[src/rtl/fetch_pkg.sv]
// fetch_pkg: shared constants and entry type for the instruction-fetch stage
package fetch_pkg;
  localparam int XLEN = 32;
  localparam logic [31:0] NOP_INSTR = 32'h0000_0013;
  typedef struct packed {
    logic [XLEN-1:0] pc;
    logic [31:0]     instr;
  } fetch_entry_t;
endpackage

[src/rtl/fetch_fifo.sv]
// fetch_fifo: DEPTH-entry synchronous FIFO with flush and occupancy count
module fetch_fifo
  import fetch_pkg::*;
#(
  parameter int DEPTH = 4,
  parameter type entry_t = fetch_entry_t,
  localparam int AW = $clog2(DEPTH),
  localparam int CW = $clog2(DEPTH + 1)
) (
  input  logic          clk,
  input  logic          rst,
  input  logic          push_i,
  input  logic          pop_i,
  input  logic          flush_i,
  input  entry_t        din_i,
  output entry_t        dout_o,
  output logic [CW-1:0] count_o
);
  logic [AW-1:0] wr_q, wr_d, rd_q, rd_d;
  logic [CW-1:0] cnt_q, cnt_d;
  entry_t        mem_q [DEPTH];
  // pointer and count update; flush empties the queue in one cycle
  always_comb begin
    wr_d  = flush_i ? '0 : wr_q + AW'(push_i);
    rd_d  = flush_i ? '0 : rd_q + AW'(pop_i);
    cnt_d = flush_i ? '0 : cnt_q + CW'(push_i) - CW'(pop_i);
  end
  // state registers
  always_ff @(posedge clk) begin
    if (rst) begin
      wr_q  <= '0;
      rd_q  <= '0;
      cnt_q <= '0;
    end else begin
      wr_q  <= wr_d;
      rd_q  <= rd_d;
      cnt_q <= cnt_d;
    end
  end
  // storage write; contents need no reset since count gates visibility
  always_ff @(posedge clk) begin
    if (push_i && !flush_i) mem_q[wr_q] <= din_i;
  end
  assign dout_o  = mem_q[rd_q];
  assign count_o = cnt_q;
endmodule

[src/rtl/fetch_queue_stage.sv]
// fetch_queue_stage: fetch PC, credit-limited imem requests, redirect squash and decode queue
module fetch_queue_stage #(
  parameter int              XLEN     = 32,
  parameter int              DEPTH    = 4,
  parameter logic [XLEN-1:0] RESET_PC = '0
) (
  input  logic            clk,
  input  logic            rst,
  input  logic            redirect,
  input  logic [XLEN-1:0] pc_target,
  output logic            imem_req,
  output logic [XLEN-1:0] imem_addr,
  input  logic            imem_ready,
  input  logic            imem_rvalid,
  input  logic [31:0]     imem_rdata,
  output logic            instr_valid,
  input  logic            instr_ready,
  output logic [31:0]     instr,
  output logic [XLEN-1:0] pc,
  output logic [XLEN-1:0] pc_plus4
);
  import fetch_pkg::*;
  localparam int CW = $clog2(DEPTH + 1);
  localparam logic [CW:0] CAP = (CW + 1)'(DEPTH);
  typedef struct packed {
    logic [XLEN-1:0] pc;
    logic [31:0]     instr;
  } fetch_ent_t;
  logic [XLEN-1:0] fetch_pc_q, fetch_pc_d, resp_pc_q, resp_pc_d, tgt;
  logic [CW-1:0]   inflight_q, inflight_d, drop_q, drop_d, count;
  logic            accept, resp_drop, enq, deq;
  fetch_ent_t      head, din;
  logic            unused;
  assign unused    = ^pc_target[1:0];
  assign tgt       = {pc_target[XLEN-1:2], 2'b00};
  assign imem_req  = !redirect && (({1'b0, count} + {1'b0, inflight_q}) < CAP);
  assign imem_addr = fetch_pc_q;
  assign accept    = imem_req && imem_ready;
  assign resp_drop = imem_rvalid && (drop_q != '0);
  assign enq       = imem_rvalid && !resp_drop && !redirect;
  assign deq       = instr_valid && instr_ready && !redirect;
  assign din       = '{pc: resp_pc_q, instr: imem_rdata};
  assign instr_valid = count != '0;
  assign instr     = instr_valid ? head.instr : NOP_INSTR;
  assign pc        = instr_valid ? head.pc : '0;
  assign pc_plus4  = instr_valid ? head.pc + XLEN'(4) : '0;
  // next state: redirect reloads both PCs and turns every outstanding response into a drop
  always_comb begin
    fetch_pc_d = redirect ? tgt : accept ? fetch_pc_q + XLEN'(4) : fetch_pc_q;
    resp_pc_d  = redirect ? tgt : enq ? resp_pc_q + XLEN'(4) : resp_pc_q;
    inflight_d = inflight_q + CW'(accept) - CW'(imem_rvalid);
    drop_d     = redirect ? inflight_q - CW'(imem_rvalid) : drop_q - CW'(resp_drop);
  end
  // state registers
  always_ff @(posedge clk) begin
    if (rst) begin
      fetch_pc_q <= RESET_PC;
      resp_pc_q  <= RESET_PC;
      inflight_q <= '0;
      drop_q     <= '0;
    end else begin
      fetch_pc_q <= fetch_pc_d;
      resp_pc_q  <= resp_pc_d;
      inflight_q <= inflight_d;
      drop_q     <= drop_d;
    end
  end
  fetch_fifo #(.DEPTH(DEPTH), .entry_t(fetch_ent_t)) u_fifo (
    .clk     (clk),
    .rst     (rst),
    .push_i  (enq),
    .pop_i   (deq),
    .flush_i (redirect),
    .din_i   (din),
    .dout_o  (head),
    .count_o (count)
  );
endmodule

[config.mk]
export PLATFORM = ihp-sg13g2
export DESIGN_NAME = fetch_queue_stage
export DESIGN_NICKNAME = d
export VERILOG_FILES = /design/src/rtl/fetch_pkg.sv /design/src/rtl/fetch_fifo.sv /design/src/rtl/fetch_queue_stage.sv
export SDC_FILE = /design/constraint.sdc
export NUM_CORES = 1
export LEC_CHECK = 0
export ABC_AREA = 1
export BUFFER_PORTS_ARGS = -buffer_cell sg13g2_buf_2
export CORE_AREA = 20 20 256 282
export DETAILED_ROUTE_END_ITERATION = 12
export DIE_AREA = 0 0 276 302
export PLACE_DENSITY = 0.71
export SETUP_SLACK_MARGIN = 0.2
export SLEW_MARGIN = 20
export SYNTH_ARGS = -nofsm -noshare
export SYNTH_HDL_FRONTEND = slang
export SYNTH_SLANG_ARGS = --single-unit
export TNS_END_PERCENT = 30
[constraint.sdc]
create_clock -name clk -period 6.05 [get_ports clk]
set_input_delay 0.605 -clock clk [delete_from_list [all_inputs] [get_ports clk]]
set_output_delay 0.605 -clock clk [all_outputs]
set_load 0.05 [all_outputs]
==> flow_summary.ini, run 1 <==
[synthesis]
synth_seq_cells = 321
ys_types = 35
syn_area_um2 = 30200
yosysSeqAreaShare_pct = 52.2
syn_avg_cell_area_um2 = 14.6
yosysWarningCount = 1
syn-instance-count = 2063

[worst_setup_path]
cp.arrival_ps = 4300
critPathBufInv = 5
cp-end-kind = output port
cp_data_required_time_ps = 5440
cp_slowest_cell = nand4_1
r2r_slack_ps = 2990
slowest_delay_ps = 400
crit_fanout = 8
rr_worst_depth = 16
startpoint_type = flip-flop
cp_top_family = simple AND/OR/NAND/NOR gates
crit_type = flip-flop to output port
r2r_start = resp_pc_q[4]
crit_chain = buf_1, buf_1, buf_1, buf_1, nand2_1, nand3_1, nand2_2, nor2_2, nand2_2, nor2_2, nand4_1, nor3_2, nand4_1, nor3_2, nand4_1, nor3_2, nand4_1, nor3_2, nand3_1, xnor2_1, nor2_1, buf_2
timing.rr.end = resp_pc_q[31]

[detailed_routing]
wl_mm = 60.4
top_layer = Metal4
drtIter0Drc = 564
wl_per_cell_um = 22.7
drc_errors = 0
route.vias.total = 14700
metal4_length_mm = 1.41
ant_nets = 0
firstDrtPassIters = 4
vias_per_cell = 5.52
wl_metal3_mm = 27.6
wl_metal2_mm = 31.4

[placement]
pre_cts_ws_ps = 1530
hpwl_mm = 47.0
port_buffers = 191
gp_congestion = 0.532

[clock_network]
path_clk_slew_ps = 30
cts_hold_buf = 0
cts_resized = 0
clock_path_buffers = 3
post-cts-setup-buffers = 0
cts_tree = done
numClockSinks = 321
htree_levels = 3
clk_latency_ps = 320
cts-root-buf = buf_8
numCtsBuffers = 50

[pwr]
power_density_nw_per_um2 = 153
p_leak_uw = 1.68
max-vdd-ir-drop_mv = 4.80

[job]
maxCapViolCount = 0

[global_route]
antenna_found_initial = 0
grt_use_total_pct = 9.29
grt_overflow_total = 0
grt_pass1_wl_mm = 94.7
grt_max_degree = 9
grt_pass1_vias = 15000

[hold_path]
min-delay-start = u_fifo.mem_q[0][19]
min_to = u_fifo.mem_q[0][19]
holdPathStages = 2
min_path_type = flip-flop to flip-flop

[sta]
hold_viol_final = 0
post-route-period-util_pct = 81.1
period_needed_ps = 4910
worstMarginPinSlew_ps = 776
clock_skew_ps = 10.1
rsz0062_at_grt = false
finalSetupTns_ps = 0
report.final.slew_viol_count = 0
max_freq_ghz = 0.204
finalWorstSetupSlack_ps = 1140
drv_fanout = 0
timing.hold.ws_ps = 284
setup_viol = 0
slew_headroom_pct = 69.0

[floorplanning]
core_region_area_um2 = 60600
n_tap_cell = 0
die_area_um2 = 83400
dieHeight_um = 302
die_x_um = 276
num_io_pins = 200
num_rows = 68
start_util_pct = 49.8

[outcome]
status = finished, final reports clean

[layout]
fin_nets = 2722
areaGrowthSynthToFinish_pct = 21.5
antenna_cells = 0
drive_gt1_share_pct = 10.6
logic make-up (layout without fill, tap and decap cells):
| group | Yosys count | in the layout | synth area share (%) |
|---|---|---|---|
| muxes | 1 | 1 | 0.0602 |
| AOI/OAI and AO/OA | 595 | 595 | 18.3 |
| xor gates and xnor gates | 11 | 11 | 0.530 |
| and+or+nand+nor | 760 | 760 | 20.4 |
| DFF | 321 | 321 | 52.2 |
| other | 2 | 327 | 0.0481 |
| buffers and inverters | 373 | 644 | 8.48 |
flip-flops by register name, indices dropped and copies added, names as in the netlist:
name,flops
u_fifo.wr_q,2
u_fifo.mem_q,248
imem_addr,30
inflight_q,3
u_fifo.count_o,3
drop_q,3
u_fifo.rd_q,2
resp_pc_q,30
how the worst max path moves through the flow:
| stage | depth (start not counted) | endpoint | startpoint |
|---|---|---|---|
| after global routing | 22 | pc_plus4[31] | u_fifo.rd_q[0] |
| after global placement | 22 | pc_plus4[31] | u_fifo.rd_q[0] |
| after detailed placement | 22 | pc_plus4[31] | u_fifo.rd_q[0] |
| final | 22 | pc_plus4[31] | u_fifo.rd_q[0] |
| after floorplan | 21 | pc_plus4[31] | u_fifo.rd_q[0] |
| after CTS | 22 | pc_plus4[31] | u_fifo.rd_q[0] |
cells in the mapped netlist, drive strengths merged:
cell | count | share of area [%]
a22oi | 31 | 1.1
a21o | 14 | 0.59
nor2b | 12 | 0.37
buf | 164 | 4.6
nand3b | 1 | 0.042
nand4 | 14 | 0.51
dfrbpq | 321 | 52
mux2 | 1 | 0.060
nor3 | 37 | 1.4
nand2b | 71 | 2.1
tielo | 1 | 0.024
nand3 | 104 | 3.1
nor2 | 91 | 2.2
a221oi | 5 | 0.24
nor4 | 2 | 0.072
nand2 | 418 | 10
and3 | 1 | 0.042
o21ai | 342 | 10
inv | 209 | 3.9
tiehi | 1 | 0.024
xor2 | 1 | 0.048
a21oi | 203 | 6.1
and2 | 8 | 0.24
xnor2 | 10 | 0.48
or2 | 1 | 0.030
power by group:
group	switching (µW)	internal (µW)	total, µW
Sequential	68.2	3130	3200
Clock	644	1280	1920
Combinational	318	171	489
cell usage in the layout, fill, tap and decap left out, types with 26 or more instances in the layout:
cell type | netlist | final
inv_1 | 204 | 205
tiehi | 1 | 321
buf_16 | 2 | 49
a22oi_1 | 31 | 31
buf_2 | 8 | 191
nor3_1 | 26 | 26
dfrbpq_1 | 321 | 321
o21ai_1 | 342 | 342
buf_1 | 143 | 185
a21oi_1 | 203 | 203
nand3_1 | 104 | 104
nand2b_1 | 71 | 71
nand2_1 | 406 | 406
nor2_1 | 88 | 88
layer usage:
| layer | track usage [%] | up-vias |
|---|---|---|
| Metal1 | - | 7857 |
| Metal2 | 22.4 | 6591 |
| Metal3 | 15.4 | 229 |
| Metal4 | 0.0522 | 0 |
| Metal5 | 0 | - |
metrics by stage:
stage               util (%)  instance area (µm²)  total power, µW  cells
finish                  60.5                36600             5620   2659
global route            60.5                36600             5780   2659
CTS                     60.5                36600             5630   2659
detailed placement      56.5                34200             3710   2600
global placement        56.5                34200             3690   2600
floorplan                  -                32500             3570   2388
worst reg2reg max path, stage by stage (launching register included):
cell,delay [ps]
dfrbpq_1,200
inv_2,100
nor3_2,190
nand4_1,220
nor3_1,180
nand4_1,230
nor3_1,200
nand4_1,280
nor3_2,180
nand4_1,270
nor3_2,190
nand3_1,230
nor3_1,180
nand3_1,110
nand2_1,60
nand2_1,50
a21oi_1,80
area by class of cell:
cell class / count / area [µm²]
Fill cell: 3265 / 23900
Clock inverter: 1 / 5.44
Multi-Input combinational cell: 1367 / 11900
Clock buffer: 58 / 2430
Tie cell: 327 / 2370
Inverter: 209 / 1170
Timing Repair Buffer: 376 / 3080
Sequential cell: 321 / 15700
Power figures use the tool's default switching activity.
==> run 2, diff against run 1 <==
clock period = 4.7 ns   (was 6.05 ns; I/O delays follow)
==> flow_summary.ini, run 2 (synthesis results as in run 1) <==
[outcome]
status = finished, final reports clean

[worst_setup_path]
crit_chain = buf_1, buf_1, buf_2, nand2_1, nand3_1, nand2_2, nor2_2, nand2_2, nor2_2, nand4_1, buf_4, nor3_2, nand4_1, buf_4, nor3_2, nand4_1, nor3_2, nand4_1, buf_2, nor3_2, nand3_1, xnor2_1, nor2_1, buf_2
path_depth = 24
cp_top_family = simple AND/OR/NAND/NOR gates
cp_data_required_time_ps = 4230
cp.arrival_ps = 3710
cp_slowest_cell = dfrbpq_1
crit_type = flip-flop to output port
slowest_delay_ps = 310
crit_fanout = 8
critPathBufInv = 7
startpoint_type = flip-flop
cp-end-kind = output port
rr_worst_depth = 16

[detailed_routing]
drtIter0Drc = 546
wl_mm = 60.3
wl_per_cell_um = 22.6
drc_errors = 0
wl_metal3_mm = 27.7
vias_per_cell = 5.59
route.vias.total = 14900
ant_nets = 0
metal4_length_mm = 1.49
firstDrtPassIters = 5
wl_metal2_mm = 31.1

[sta]
period_needed_ps = 4180
worstMarginPinSlew_ps = 524
finalSetupTns_ps = 0
hold_viol_final = 0
timing.hold.ws_ps = 283
drv_fanout = 0
post-route-period-util_pct = 88.9
max_freq_ghz = 0.239
clock_skew_ps = 7.20
rsz0062_at_grt = false
setup_viol = 0
report.final.slew_viol_count = 0
slew_headroom_pct = 79.1

[pwr]
p_leak_uw = 1.68
clkPwrFrac_pct = 34.3
max-vdd-ir-drop_mv = 6.79
combinationalPowerShare_pct = 8.7
p_switching_uw = 1330
power_density_nw_per_um2 = 197
pwr-share-seq_pct = 57.0
p_int_uw = 5900
swShare_pct = 18.4

[layout]
regMostFlops = u_fifo.mem_q
final_cell_mix = nand2_1, o21ai_1, dfrbpq_1, tiehi, inv_1
areaGrowthSynthToFinish_pct = 21.7
fin_nets = 2726
drive_gt1_share_pct = 10.7
final_common_cell = nand2_1
antenna_cells = 0
largest_reg_flops = 248

[global_route]
antenna_found_initial = 0
grt_max_degree = 9
grt_pass1_vias = 15000
grt_use_total_pct = 9.31
grt_pass1_wl_mm = 94.9
grt_overflow_total = 0

[floorplanning]
start_util_pct = 49.8
core_region_area_um2 = 60600
die_area_um2 = 83400
die_x_um = 276
n_tap_cell = 0
num_rows = 68
num_io_pins = 200
dieHeight_um = 302

[placement]
hpwl_mm = 46.7
gp_congestion = 0.536
port_buffers = 191

[clock_network]
clk_latency_ps = 320
numClockSinks = 321
path_clk_slew_ps = 30
clock_path_buffers = 3
cts_hold_buf = 0
numCtsBuffers = 50
cts-root-buf = buf_8
cts_tree = done
htree_levels = 3

[hold_path]
min_path_type = flip-flop to flip-flop
holdPathStages = 2

[job]
maxCapViolCount = 0
==> run 2: changes by cell type in the layout (fill, tap and decap cells not counted), sizes merged <==
| cell | before | now |
|---|---|---|
| buf | 434 | 438 |
==> run 2: power by group through the flow <==
stage               clock, µW  sequential [µW]  combinational (µW)
floorplan                   0             4150                 443
global placement            0             4150                 601
detailed placement          0             4150                 618
CTS                      2510             4120                 622
global route             2600             4140                 701
finish                   2480             4120                 626
==> run 2: worst reg2reg max path, stage delays in order (launching register included) <==
cell and delay, ps:
dfrbpq_1 200, inv_2 90, nor3_2 210, nand4_1 230
nor3_1 190, nand4_1 240, nor3_1 180, nand4_1 280
nor3_2 180, nand4_1 260, nor3_2 180, nand3_1 210
nor3_1 190, nand3_1 110, nand2_1 60, nand2_1 50
a21oi_1 70
==> run 2: metrics by stage <==
| step | instance area, µm² | setup WS, ps | instances | util, % | total power, µW |
|---|---|---|---|---|---|
| detailed placement | 34200 | 472 | 2599 | 56.4 | 4770 |
| finish | 36700 | 521 | 2663 | 60.6 | 7230 |
| floorplan | 32500 | 1740 | 2388 | - | 4590 |
| CTS | 36700 | 308 | 2660 | 60.5 | 7250 |
| global route | 36700 | 168 | 2663 | 60.6 | 7440 |
| global placement | 34200 | 700 | 2599 | 56.4 | 4750 |
==> run 2: final timing paths <==
path                       startpoint                   to  slack, ps
setup / recovery       u_fifo.rd_q[0]         pc_plus4[31]        520
hold reg to reg   u_fifo.mem_q[0][17]  u_fifo.mem_q[0][17]        280
hold / removal    u_fifo.mem_q[0][17]  u_fifo.mem_q[0][17]        280
setup reg to reg         resp_pc_q[4]        resp_pc_q[31]       1660
==> run 2: repair_timing <==
item | 4_1_cts | 5_1_grt
pin swaps | 1 | 3
gates cloned | 0 | 0
setup endpoints to repair | 3 | 8
setup buffers | 2 | 3
gates resized for setup | 0 | 1
==> run 2: metal layers <==
metal   part of all wire, %  global-route usage (%)  vias to the layer above
Metal5                0.012                       0                        -
Metal1                    -                       -                     7882
Metal3                   46                    15.6                      274
Metal4                  2.5                  0.0678                        4
Metal2                   52                    22.2                     6726
==> run 2: final cells by class <==
cell class	count	area [µm²]
Clock buffer	58	2430
Clock inverter	1	5.44
Fill cell	3272	23900
Sequential cell	321	15700
Multi-Input combinational cell	1367	11900
Timing Repair Buffer	380	3120
Inverter	209	1170
Tie cell	327	2370
==> run 3, diff against run 2 <==
CORE_AREA = 20 20 207 349   (was 20 20 256 282)
DIE_AREA = 0 0 227 369   (was 0 0 276 302)
==> flow_summary.ini, run 3 (synthesis results as in run 1) <==
[outcome]
status = finished, final reports clean

[worst_setup_path]
timing.rr.end = imem_addr[31]
crit_fanout = 8
crit_end = pc_plus4[31]
cp-end-kind = output port
startpoint_type = flip-flop
crit_type = flip-flop to output port
r2r_slack_ps = 1440
cp.arrival_ps = 3690
r2r_start = imem_addr[2]
cp_data_required_time_ps = 4230
rr_worst_depth = 16
crit_start = u_fifo.rd_q[0]

[pwr]
p_switching_uw = 1350
p_leak_uw = 1.68
clkPwrFrac_pct = 35.8
swShare_pct = 18.3
pwr-share-seq_pct = 55.8
power_density_nw_per_um2 = 201
combinationalPowerShare_pct = 8.4
max-vdd-ir-drop_mv = 5.19
p_int_uw = 6050

[global_route]
grt_pass1_wl_mm = 97.1
antenna_found_initial = 0
grt_max_degree = 9
grt_use_total_pct = 9.75
grt_pass1_vias = 14700
grt_overflow_total = 0

[placement]
port_buffers = 191
place_area_um2 = 34200
gp_congestion = 0.540
hpwl_mm = 49.1

[layout]
final_common_cell = nand2_1
largest_reg_flops = 248
fin_nets = 2732
fillers = 3260
fin_area_um2 = 36900
regMostFlops = u_fifo.mem_q
antenna_cells = 0
final_core_util_pct = 60.8
areaGrowthSynthToFinish_pct = 22.4
drive_gt1_share_pct = 10.6
final_cell_mix = nand2_1, o21ai_1, dfrbpq_1, tiehi, inv_1

[job]
maxCapViolCount = 0

[sta]
period_needed_ps = 4160
rsz0062_at_grt = false
clock_skew_ps = 5.28
drv_fanout = 0
hold_viol_final = 0
max_freq_ghz = 0.240
worstMarginPinSlew_ps = 680
finalSetupTns_ps = 0
slew_headroom_pct = 72.9
setup_viol = 0
post-route-period-util_pct = 88.5
report.final.slew_viol_count = 0

[clock_network]
numClockSinks = 321
clk_latency_ps = 280
numCtsBuffers = 50
clock_path_buffers = 3
cts-root-buf = buf_16
cts_tree = done
htree_levels = 3
cts_resized = 0
path_clk_slew_ps = 20
cts_hold_buf = 0

[detailed_routing]
wl_per_cell_um = 23.5
firstDrtPassIters = 7
wl_mm = 62.8
route.vias.total = 15000
drtIter0Drc = 713
ant_nets = 0
drc_errors = 0
vias_per_cell = 5.61

[floorplanning]
core_region_area_um2 = 60700
num_io_pins = 200
n_tap_cell = 0
start_util_pct = 49.7
num_rows = 86
die_x_um = 227
dieHeight_um = 369
die_area_um2 = 83800

[hold_path]
min-delay-start = u_fifo.mem_q[0][13]
min_path_type = flip-flop to flip-flop
## run 3: cell types whose count changed in the layout (fill, tap and decap cells not counted)
cell    delta
buf_8      -9
buf_16     +9
buf_1      +8
buf_4      -2
## run 3: power by group through the flow
stage | clock [µW] | sequential, µW | combinational, µW
after detailed placement | 0 | 4160 | 614
after global placement | 0 | 4150 | 598
after CTS | 2670 | 4130 | 620
after floorplan | 0 | 4150 | 443
after global routing | 2770 | 4140 | 701
final | 2650 | 4130 | 625
## run 3: cell type report
| class | instances | area (µm²) | area share [%] |
|---|---|---|---|
| repair buffers | 386 | 3150 | 8.54 |
| clock buffers | 58 | 2630 | 7.13 |
| tie cells | 327 | 2370 | 6.43 |
| flip-flops and latches | 321 | 15700 | 42.6 |
| inverters | 209 | 1170 | 3.17 |
| clock inverters | 1 | 5.44 | 0.0147 |
| multi-input cells | 1367 | 11900 | 32.1 |
## run 3: worst max-delay path: stages (launching register included)
cell and delay, ps:
dfrbpq_1 290, buf_1 240, buf_1 200, a21oi_1 100
o21ai_1 50, nand2_1 100, inv_1 70, nand4_1 100
buf_1 140, nor3_2 140, nand4_1 230, nor3_2 230
nand4_1 150, buf_2 130, nor3_2 130, nand4_1 140
buf_2 120, nor3_2 160, nand3_1 230, xnor2_1 150
nor2_1 100, buf_2 180
## run 3: worst min path at each step
stage	to	cells after the start
finish	u_fifo.mem_q[0][13]	2
global placement	u_fifo.mem_q[1][22]	2
global route	u_fifo.mem_q[1][20]	2
detailed placement	u_fifo.mem_q[1][14]	2
floorplan	u_fifo.mem_q[0][10]	2
CTS	u_fifo.mem_q[1][14]	2
## run 3: per-layer routing
layer   GRT usage, %  vias to the layer above  wire, µm
Metal1             -                     7892         -
Metal2          25.1                     6805     34000
Metal3          14.9                      289     27300
Metal4             0                        0      1500
Metal5             0                        -         0
## run 3: timing repair
action | 4_1_cts | 5_1_grt
setup endpoints to repair | 0 | 2
endpoints found under the hold margin | 0 | 0
setup buffers | 0 | 3
## run 3: per-stage QoR
step / power, µW / std cells / setup WS (ps) / hold WS [ps]
finish: 7400 / 2669 / 541 / 284
CTS: 7420 / 2666 / 363 / 287
global placement: 4750 / 2607 / 780 / 276
detailed placement: 4770 / 2607 / 695 / 279
global route: 7610 / 2669 / 203 / 297
floorplan: 4590 / 2388 / 1740 / 266
